`config.mk`:
```
export PLATFORM = asap7
export DESIGN_NAME = sync_fifo
export DESIGN_NICKNAME = d
export VERILOG_FILES = /design/src/rtl/sync_fifo.sv
export SDC_FILE = /design/constraint.sdc
export NUM_CORES = 1
export LEC_CHECK = 0
export CORE_ASPECT_RATIO = 0.5
export CORE_UTILIZATION = 55
export CORNER = TC
export CTS_BUF_LIST = BUFx4_ASAP7_75t_R BUFx8_ASAP7_75t_R
export DETAILED_ROUTE_END_ITERATION = 8
export DONT_BUFFER_PORTS = 1
export GPL_TIMING_DRIVEN = 0
export PLACE_DENSITY_LB_ADDON = 0.15
export SLEW_MARGIN = 20
export SYNTH_ARGS = -nofsm -noshare
export SYNTH_HDL_FRONTEND = slang
export SYNTH_SLANG_ARGS = --single-unit
```
`constraint.sdc`:
```
# times in ps, capacitances in fF
create_clock -name clk -period 900 [get_ports clk]
set_input_delay 135 -clock clk [delete_from_list [all_inputs] [get_ports clk]]
set_output_delay 135 -clock clk [all_outputs]
set_load 1 [all_outputs]
```
`src/rtl/sync_fifo.sv`:
```
// Single-clock FIFO with occupancy count, programmable almost flags, overflow/underflow
// pulses and a choice of registered-read or first-word-fall-through output.
module sync_fifo #(
   parameter int unsigned pADDR_WIDTH    = 4,
   parameter int unsigned pDATA_WIDTH    = 8,
   parameter int unsigned pFWFT          = 0,
   parameter int unsigned pAFULL_THRESH  = 14,
   parameter int unsigned pAEMPTY_THRESH = 2
) (
   input  logic                   clk,
   input  logic                   rst,
   input  logic                   wr_en,
   input  logic [pDATA_WIDTH-1:0] wr_data,
   input  logic                   rd_en,
   output logic [pDATA_WIDTH-1:0] rd_data,
   output logic                   rd_valid,
   output logic                   full,
   output logic                   empty,
   output logic                   almost_full,
   output logic                   almost_empty,
   output logic [pADDR_WIDTH:0]   count,
   output logic                   overflow,
   output logic                   underflow
);

   localparam int unsigned DEPTH = 1 << pADDR_WIDTH;
   localparam int unsigned CW    = pADDR_WIDTH + 1;

   localparam logic [CW-1:0] DEPTH_C  = CW'(DEPTH);
   localparam logic [CW-1:0] AFULL_C  = CW'(pAFULL_THRESH);
   localparam logic [CW-1:0] AEMPTY_C = CW'(pAEMPTY_THRESH);

   logic [pDATA_WIDTH-1:0] mem [DEPTH];
   logic [CW-1:0]          wr_ptr;
   logic [CW-1:0]          rd_ptr;
   logic                   wr_acc;
   logic                   rd_acc;
   logic [CW-1:0]          count_after_rd;
   logic [CW-1:0]          count_next;

   // Accept decisions use this cycle's registered flags; the read side is resolved first
   always_comb begin
      wr_acc         = wr_en && !full;
      rd_acc         = rd_en && !empty;
      count_after_rd = count - CW'(rd_acc);
      count_next     = count_after_rd + CW'(wr_acc);
   end

   // Storage is not reset; writes are blocked while rst is high
   always_ff @(posedge clk) begin
      if (!rst && wr_acc) begin
         mem[wr_ptr[pADDR_WIDTH-1:0]] <= wr_data;
      end
   end

   // Pointers, occupancy, flags and error pulses
   always_ff @(posedge clk) begin
      if (rst) begin
         wr_ptr       <= '0;
         rd_ptr       <= '0;
         count        <= '0;
         full         <= 1'b0;
         empty        <= 1'b1;
         almost_full  <= 1'b0;
         almost_empty <= 1'b1;
         overflow     <= 1'b0;
         underflow    <= 1'b0;
      end else begin
         if (wr_acc) begin
            wr_ptr <= wr_ptr + CW'(1);
         end
         if (rd_acc) begin
            rd_ptr <= rd_ptr + CW'(1);
         end
         count        <= count_next;
         full         <= (count_next == DEPTH_C);
         empty        <= (count_next == '0);
         almost_full  <= (count_next >= AFULL_C);
         almost_empty <= (count_next <= AEMPTY_C);
         overflow     <= wr_en && full;
         underflow    <= rd_en && empty;
      end
   end

   generate
      if (pFWFT != 0) begin : g_fwft
         logic [pADDR_WIDTH-1:0] head_idx;
         logic                   bypass;

         // Head after this edge; a write into an effectively empty FIFO is forwarded directly
         always_comb begin
            head_idx = rd_ptr[pADDR_WIDTH-1:0] + pADDR_WIDTH'(rd_acc);
            bypass   = wr_acc && (count_after_rd == '0);
         end

         always_ff @(posedge clk) begin
            if (rst) begin
               rd_data  <= '0;
               rd_valid <= 1'b0;
            end else begin
               rd_valid <= (count_next != '0);
               rd_data  <= bypass ? wr_data : mem[head_idx];
            end
         end
      end else begin : g_std
         always_ff @(posedge clk) begin
            if (rst) begin
               rd_data  <= '0;
               rd_valid <= 1'b0;
            end else begin
               rd_valid <= rd_acc;
               if (rd_acc) begin
                  rd_data <= mem[rd_ptr[pADDR_WIDTH-1:0]];
               end
            end
         end
      end
   endgenerate

   // Occupancy must always equal the pointer distance
   a_count_matches_ptrs : assert property (
      @(posedge clk) disable iff (rst) count == CW'(wr_ptr - rd_ptr)
   );

endmodule

```
`asap7_excerpts/config.mk`:
```
# From asap7/config.mk (excerpt)
# The design's config.mk overrides what is set with ?=.
export DONT_USE_CELLS          = *x1p*_ASAP7* *xp*_ASAP7*
export DONT_USE_CELLS          += SDF* ICG*
export IO_PLACER_H             ?= M4
export IO_PLACER_V             ?= M5
export MIN_ROUTING_LAYER       ?= M2
export MIN_CLK_ROUTING_LAYER   ?= M4
export MAX_ROUTING_LAYER       ?= M7
```
`asap7_excerpts/tech.lef`:
```
# From asap7/lef/asap7_tech_1x_201209.lef (excerpt)
LAYER M1
  TYPE ROUTING ;
  DIRECTION VERTICAL ;
  PITCH 0.036 ;
  WIDTH 0.018 ;
END M1
LAYER M2
  TYPE ROUTING ;
  DIRECTION HORIZONTAL ;
  WIDTH 0.018 ;
  PITCH 0.045 0.036 ;
END M2
LAYER M3
  TYPE ROUTING ;
  DIRECTION VERTICAL ;
  PITCH 0.036 ;
  WIDTH 0.018 ;
END M3
LAYER M4
  TYPE ROUTING ;
  DIRECTION HORIZONTAL ;
  PITCH 0.048 ;
  WIDTH 0.024 ;
END M4
LAYER M5
  TYPE ROUTING ;
  DIRECTION VERTICAL ;
  PITCH 0.048 ;
  WIDTH 0.024 ;
END M5
LAYER M6
  TYPE ROUTING ;
  DIRECTION HORIZONTAL ;
  PITCH 0.064 ;
  WIDTH 0.032 ;
END M6
LAYER M7
  TYPE ROUTING ;
  DIRECTION VERTICAL ;
  PITCH 0.064 ;
  WIDTH 0.032 ;
  TYPE ROUTING ;
  DIRECTION VERTICAL ;
END M7
# From asap7/lef/asap7sc7p5t_28_R_1x_220121a.lef (excerpt)
SITE asap7sc7p5t
  CLASS CORE ;
  SIZE 0.054 BY 0.270 ;
END asap7sc7p5t
```
`asap7_excerpts/setRC.tcl`:
```
# From asap7/setRC.tcl (excerpt)
# Resistance in kohm and capacitance in fF, per um of wire. Final timing uses extracted values instead.
set_layer_rc -layer M2 -resistance 4.62311E-02 -capacitance 1.84542E-01
set_layer_rc -layer M3 -resistance 3.63251E-02 -capacitance 1.53955E-01
set_layer_rc -layer M4 -resistance 2.03083E-02 -capacitance 1.89434E-01
set_layer_rc -layer M5 -resistance 1.93005E-02 -capacitance 1.71593E-01
set_layer_rc -layer M6 -resistance 1.18619E-02 -capacitance 1.76146E-01
set_layer_rc -layer M7 -resistance 1.25311E-02 -capacitance 1.47030E-01
set_wire_rc -signal -resistance 3.23151E-02 -capacitance 1.73323E-01
set_wire_rc -clock -resistance 5.13971E-02 -capacitance 1.44549E-01
```
`asap7_excerpts/cells.lib`:
```
/* Parts of the Liberty data used for synthesis and timing (excerpt, values as in the source).
   Cells: for some kinds of gate, the type with the most total area after synthesis. Some cells of
   the worst setup path after synthesis are included. Some of that path's arcs have their delay
   table, with only the index points near the path's slews and loads. Of an arc's conditions, only
   those that set its delay on the path are kept. All files have the units and conditions of the
   first. Other cells, attributes and tables are omitted. */
/* asap7/lib/NLDM/asap7sc7p5t_AO_RVT_TT_nldm_211120.lib.gz */
library (asap7sc7p5t_AO_RVT_TT_nldm_211120) {
  delay_model : table_lookup;
  capacitive_load_unit (1,ff);
  leakage_power_unit : "1pW";
  time_unit : "1ps";
  voltage_unit : "1V";
  nom_temperature : 25;
  nom_voltage : 0.7;
  operating_conditions (PVT_0P7V_25C) {
    process : 1;
    temperature : 25;
    voltage : 0.7;
  }
  cell (AO21x1_ASAP7_75t_R) {
    area : 0.08748;
    leakage_power () {
      value : 121.333;
    }
    pin (Y) {
      direction : output;
      function : "(A1 * A2) + (B)";
      max_capacitance : 46.08;
    }
    pin (A1) {
      direction : input;
      capacitance : 0.556025;
    }
    pin (A2) {
      direction : input;
      capacitance : 0.57002;
    }
    pin (B) {
      direction : input;
      capacitance : 0.570737;
    }
  }
}
/* asap7/lib/NLDM/asap7sc7p5t_OA_RVT_TT_nldm_211120.lib.gz */
library (asap7sc7p5t_OA_RVT_TT_nldm_211120) {
  cell (OA211x2_ASAP7_75t_R) {
    area : 0.11664;
    leakage_power () {
      value : 158.446;
    }
    pin (Y) {
      direction : output;
      function : "(A1 * B * C) + (A2 * B * C)";
      max_capacitance : 92.16;
    }
    pin (A1) {
      direction : input;
      capacitance : 0.488092;
    }
    pin (A2) {
      direction : input;
      capacitance : 0.516908;
    }
    pin (B) {
      direction : input;
      capacitance : 0.393812;
    }
    pin (C) {
      direction : input;
      capacitance : 0.404454;
    }
  }
}
/* asap7/lib/NLDM/asap7sc7p5t_SEQ_RVT_TT_nldm_220123.lib */
library (asap7sc7p5t_SEQ_RVT_TT_nldm_220123) {
  cell (DFFHQNx1_ASAP7_75t_R) {
    area : 0.2916;
    leakage_power () {
      value : 229.737;
    }
    pin (QN) {
      direction : output;
      function : "IQN";
      max_capacitance : 46.08;
    }
    pin (CLK) {
      direction : input;
      capacitance : 0.474736;
    }
    pin (D) {
      direction : input;
      capacitance : 0.558822;
    }
    ff (IQN,IQNN) {
      clocked_on : "CLK";
      next_state : "!D";
    }
  }
}
/* asap7/lib/NLDM/asap7sc7p5t_SIMPLE_RVT_TT_nldm_211120.lib.gz */
library (asap7sc7p5t_SIMPLE_RVT_TT_nldm_211120) {
  lu_table_template (delay_template_7x7_x1) {
    variable_1 : input_net_transition;
    variable_2 : total_output_net_capacitance;
  }
  cell (AND3x1_ASAP7_75t_R) {
    area : 0.08748;
    pin (Y) {
      direction : output;
      function : "(A * B * C)";
      max_capacitance : 46.08;
      timing () {
        related_pin : "C";
        timing_sense : positive_unate;
        timing_type : combinational;
        cell_rise (delay_template_7x7_x1) {
          index_1 ("10, 20, 40");
          index_2 ("0.72, 1.44");
          values ( \
            "24.2844, 28.0267", \
            "26.0358, 29.7683", \
            "28.9377, 32.7618" \
          );
        }
      }
    }
    pin (A) {
      direction : input;
      capacitance : 0.589755;
    }
    pin (B) {
      direction : input;
      capacitance : 0.553015;
    }
    pin (C) {
      direction : input;
      capacitance : 0.55229;
    }
  }
  cell (AND4x1_ASAP7_75t_R) {
    area : 0.10206;
    pin (Y) {
      direction : output;
      function : "(A * B * C * D)";
      max_capacitance : 46.08;
      timing () {
        related_pin : "D";
        timing_sense : positive_unate;
        timing_type : combinational;
        cell_rise (delay_template_7x7_x1) {
          index_1 ("5, 10");
          index_2 ("0.72, 1.44");
          values ( \
            "29.5886, 33.749", \
            "30.4969, 34.6569" \
          );
        }
      }
    }
    pin (A) {
      direction : input;
      capacitance : 0.59462;
    }
    pin (B) {
      direction : input;
      capacitance : 0.552521;
    }
    pin (C) {
      direction : input;
      capacitance : 0.549304;
    }
    pin (D) {
      direction : input;
      capacitance : 0.567779;
    }
  }
  cell (FAx1_ASAP7_75t_R) {
    area : 0.20412;
    pin (CON) {
      direction : output;
      function : "(!A * !B) + (!A * !CI) + (!B * !CI)";
      max_capacitance : 46.08;
      timing () {
        related_pin : "CI";
        timing_sense : negative_unate;
        timing_type : combinational;
        when : "(!A * B)";
        cell_rise (delay_template_7x7_x1) {
          index_1 ("5, 10, 20, 40");
          index_2 ("0.72, 1.44, 2.88");
          values ( \
            "18.5292, 24.3588, 35.7799", \
            "20.0723, 25.8776, 37.3081", \
            "23.0903, 28.9828, 40.3977", \
            "29.4827, 35.5839, 47.0042" \
          );
        }
      }
    }
    pin (SN) {
      direction : output;
      function : "(A * B * !CI) + (A * !B * CI) + (!A * B * CI) + (!A * !B * !CI)";
      max_capacitance : 46.08;
    }
    pin (A) {
      direction : input;
      capacitance : 1.82696;
    }
    pin (B) {
      direction : input;
      capacitance : 1.99671;
    }
    pin (CI) {
      direction : input;
      capacitance : 1.49446;
    }
  }
  cell (NAND2x1_ASAP7_75t_R) {
    area : 0.08748;
    leakage_power () {
      value : 91.2355;
    }
    pin (Y) {
      direction : output;
      function : "(!A) + (!B)";
      max_capacitance : 46.08;
    }
    pin (A) {
      direction : input;
      capacitance : 0.990183;
    }
    pin (B) {
      direction : input;
      capacitance : 0.990331;
    }
  }
  cell (OR2x2_ASAP7_75t_R) {
    area : 0.08748;
    pin (Y) {
      direction : output;
      function : "(A) + (B)";
      max_capacitance : 92.16;
      timing () {
        related_pin : "B";
        timing_sense : positive_unate;
        timing_type : combinational;
        cell_fall (delay_template_7x7_x1) {
          index_1 ("10, 20");
          index_2 ("1.44, 2.88, 5.76");
          values ( \
            "24.0987, 27.5225, 33.2169", \
            "27.3217, 30.7461, 36.4453" \
          );
        }
      }
    }
    pin (A) {
      direction : input;
      capacitance : 0.506717;
    }
    pin (B) {
      direction : input;
      capacitance : 0.520764;
    }
  }
  cell (XNOR2x2_ASAP7_75t_R) {
    area : 0.16038;
    pin (Y) {
      direction : output;
      function : "(A * B) + (!A * !B)";
      max_capacitance : 92.16;
      timing () {
        related_pin : "A";
        timing_sense : negative_unate;
        timing_type : combinational;
        when : "!B";
        cell_fall (delay_template_7x7_x1) {
          index_1 ("5, 10, 20, 40");
          index_2 ("1.44, 2.88, 5.76");
          values ( \
            "33.7579, 37.3899, 43.3129", \
            "35.4331, 39.0641, 44.9863", \
            "38.5392, 42.1549, 48.0828", \
            "43.2003, 46.8208, 52.7563" \
          );
        }
      }
    }
    pin (A) {
      direction : input;
      capacitance : 0.972655;
    }
    pin (B) {
      direction : input;
      capacitance : 0.940348;
    }
  }
}
```
### The excerpt's cells in the synthesized netlist

Instances and area
* DFFHQNx1: number 156, total area 45.490 um^2
* NAND2x1: number 131, total area 11.460 um^2
* OA211x2: number 72, total area 8.398 um^2
* AO21x1: number 85, total area 7.436 um^2
* AND3x1: number 23, total area 2.012 um^2
* XNOR2x2: number 9, total area 1.443 um^2
* OR2x2: number 6, total area 0.525 um^2
* FAx1: number 1, total area 0.204 um^2
* AND4x1: number 1, total area 0.102 um^2
* other types (24): number 338, total area 28.723 um^2
* all cells: number 822, total area 105.792 um^2

### Cell delays on the worst setup path before layout

No wires, ideal clock.

* path kind: input -> register
* arrival at the input port: 135.0 ps

Arc by arc
* AND2x2: timing arc B -> Y, edges rise -> rise, slew at the input 0.0 ps, fanout 4, load 2.95 fF, arc delay 21.5 ps, arrival at the output 156.5 ps
* XNOR2x2: timing arc A -> Y, edges rise -> fall, slew at the input 18.5 ps, fanout 3, load 2.19 fF, arc delay 40.0 ps, arrival at the output 196.5 ps
* OR2x2: timing arc B -> Y, edges fall -> fall, slew at the input 14.5 ps, fanout 1, load 1.49 fF, arc delay 25.7 ps, arrival at the output 222.2 ps
* FAx1: timing arc CI -> CON, edges fall -> rise, slew at the input 11.8 ps, fanout 2, load 1.56 fF, arc delay 27.4 ps, arrival at the output 249.6 ps
* XNOR2x2: timing arc B -> Y, edges rise -> fall, slew at the input 48.8 ps, fanout 1, load 0.84 fF, arc delay 41.9 ps, arrival at the output 291.4 ps
* XNOR2x2: timing arc B -> Y, edges fall -> rise, slew at the input 10.2 ps, fanout 4, load 2.64 fF, arc delay 32.5 ps, arrival at the output 324.0 ps
* AND2x2: timing arc B -> Y, edges rise -> rise, slew at the input 17.9 ps, fanout 1, load 0.57 fF, arc delay 21.3 ps, arrival at the output 345.2 ps
* AND4x1: timing arc D -> Y, edges rise -> rise, slew at the input 8.3 ps, fanout 2, load 1.12 fF, arc delay 32.5 ps, arrival at the output 377.7 ps
* AND3x1: timing arc C -> Y, edges rise -> rise, slew at the input 18.4 ps, fanout 1, load 0.56 fF, arc delay 24.9 ps, arrival at the output 402.7 ps

* arrival: 402.7 ps
* required time: 879.7 ps
* path slack: 477.0 ps

==> impl_metrics.ini <==
[critical_path]
endpoint_kind = flip-flop
worstPathRequired_ps = 968
cp-start-kind = flip-flop
startpoint = full
crit_path_cell_trace = AND2x2 > XNOR2x2 > OR2x2 > FAx1 > XNOR2x2 > XNOR2x2 > AND2x2 > AND4x1 > AO21x1
path_class = reg -> reg
cp_slowest_cell = DFFHQNx1
crit_fanout = 7
cp.buffers_inverters = 0
crit_family = simple AND/OR/NAND/NOR gates
critPathArrivalTime_ps = 455
reg2reg_depth = 9
crit-reg2reg-launch = full
r2r_slack_ps = 512
timing.critical_path.mode_cell = XNOR2x2
rr_endpoint = empty
max_stage_delay_ps = 80

[synthesis]
post-synth-top-area-fraction = 0.430
ys_async_sr_fraction = 0
syn_area_per_cell_um2 = 0.129
synthTopCellsByCount = DFFHQNx1, NAND2x1, INVx1
synth-main-ff-cell = DFFHQNx1
yosysUniqueCellTypes = 33
synth-seq-cells = 156
yosysSeqAreaShare = 0.430
syn_nets = 835
synth_area_um2 = 106
post-synth-top-count-cell = DFFHQNx1
synth.area.top_cells = DFFHQNx1, NAND2x1, OA211x2, AO21x1, NOR2x1
yosys_warnings = 1
yosysTopAreaCell = DFFHQNx1
synthCells = 822

[clock_tree]
path_clk_slew_ps = 19
htreeDepth = 4
cts_setup_buffers = 0
clkLatencyLatePin_ps = 82
clock-sinks = 156
clockBufferDepth = 2
cts_buffers = 17
cts_resized = 0
cts_tree = built
cts_hold_buf = 0
clockRootBuffer = BUFx4

[cells_and_area]
area_growth_pct = 6.09
regArea_um2 = 45.5
multi_input_area_um2 = 49.7
nFillCells = 969
drive_above_1_share = 0.320
nets = 854
layoutNonFillerInstCount = 926
diodes = 0

[floorplanning]
die_h_um = 11.8
pin_count = 32
fp.dieW_um = 21.6
num_rows = 36
die_area_um2 = 255
design.core.area_um2 = 190
start_util = 0.557

[route]
route.m3.wl_um = 1010
routed_wirelength_um = 2450
drt_first_pass_iters = 4
drc = 0
routed-wl-m4_um = 401
routedWlPerCell_um = 2.64
ant_nets = 0
vias_per_cell = 7.87
vias = 7289
drt_iter0_markers = 207
wl_m2_um = 989

[place]
gp_congestion = 0.648
placed_cells = 894
placement.io_buffers = 0
hpwl_um = 1760

[timing]
clock_skew_ps = 5.78
tightestPinTransition_ps = 105
max-slew-margin-rel = 0.671
finalMaxSlewViolations = 0
setup_viol = 0
fin_crit_ps = 388
rsz0062_at_grt = false
max_freq_mhz = 2580
hold_viol = 0
min_period_over_period = 0.431
tns_ps = 0

[global_routing]
grt_pass1_vias = 6288
grt-ovfl-total = 0
grt_pass1_wl_um = 3590
grt_use_total = 0.120
grt_max_degree = 17

[status]
status = completed

[pwr]
power.switching_mw = 0.177
leakage_nw = 107
pwr-share-seq = 0.462
internal_power_mw = 0.427
p_per_area_nw_per_um2 = 5380
p_comb_frac = 0.276
switching_share = 0.293
vdd_drop_max_mv = 1.38
p_clk_frac = 0.262

[hold_path]
hold_depth = 1
worstHoldPathType = in -> reg
hold_path_end = underflow
holdCritStartpoint = rd_en

[run]
drv_cap = 0
==> placed cells by master, fill, tap and decap left out, types with 19 or more instances in the layout <==
cell,instances
AND3x1,23
AO21x1,85
BUFx2,31
BUFx3,22
BUFx8,19
DFFHQNx1,156
INVx1,93
NAND2x1,131
NOR2x1,73
OA211x2,72
OA21x2,52
==> sequential cells by signal, summed over array words and instances, names as in the netlist <==
name / flops
wr_ptr: 4
full: 1
overflow: 1
almost_full: 1
rd_ptr: 4
rd_data: 8
underflow: 1
empty: 1
count: 5
almost_empty: 1
mem: 128
rd_valid: 1
==> per-stage QoR <==
stage	power, mW	instance area (µm²)	hold WS (ps)	worst slack (ps)	util
2_1_floorplan	0.426	106	63.3	477	-
3_3_place_gp	0.449	108	64.7	466	0.568
3_5_place_dp	0.450	108	64.4	463	0.568
4_1_cts	0.602	112	50.0	516	0.591
5_1_grt	0.619	112	46.5	506	0.591
6_report	0.604	112	52.7	512	0.591
==> cells by family after synthesis <==
logic type / after synthesis / share of synthesized area
simple gates: 263 / 0.224
compound gates: 230 / 0.229
buf+inv: 162 / 0.100
flops: 156 / 0.430
xor+xnor: 10 / 0.0152
fa+ha+maj: 1 / 0.00193
==> worst max path at each step <==
stage                  to  slack [ps]  cells after the start
floorplan            full         477                      9
global placement     full         466                      9
detailed placement   full         463                      9
CTS                 empty         516                      9
global route        empty         506                      9
finish              empty         512                      9
==> power by group through the flow <==
stage / clock network (mW) / logic [mW] / registers [mW]
finish: 0.158 / 0.167 / 0.279
global route: 0.165 / 0.173 / 0.280
CTS: 0.158 / 0.165 / 0.279
detailed placement: 0 / 0.165 / 0.286
global placement: 0 / 0.164 / 0.286
floorplan: 0 / 0.143 / 0.283
==> layout make-up <==
class	instances	area share
plain buffers	66	0.0562
clock buffers	21	0.0314
flip-flops and latches	156	0.405
inverters	96	0.0382
multi-input cells	504	0.443
well taps	72	0.0187
clock inverters	11	0.00727
==> layer usage <==
layer / vias to the layer above / share of wire / track usage
M7: - / 0 / 0
M6: 0 / 0.00082 / 0
M5: 2 / 0.019 / 0.0264
M4: 47 / 0.16 / 0.0529
M3: 558 / 0.41 / 0.203
M2: 3922 / 0.40 / 0.309
M1: 2760 / - / -
(Power assumes the default switching activity.)
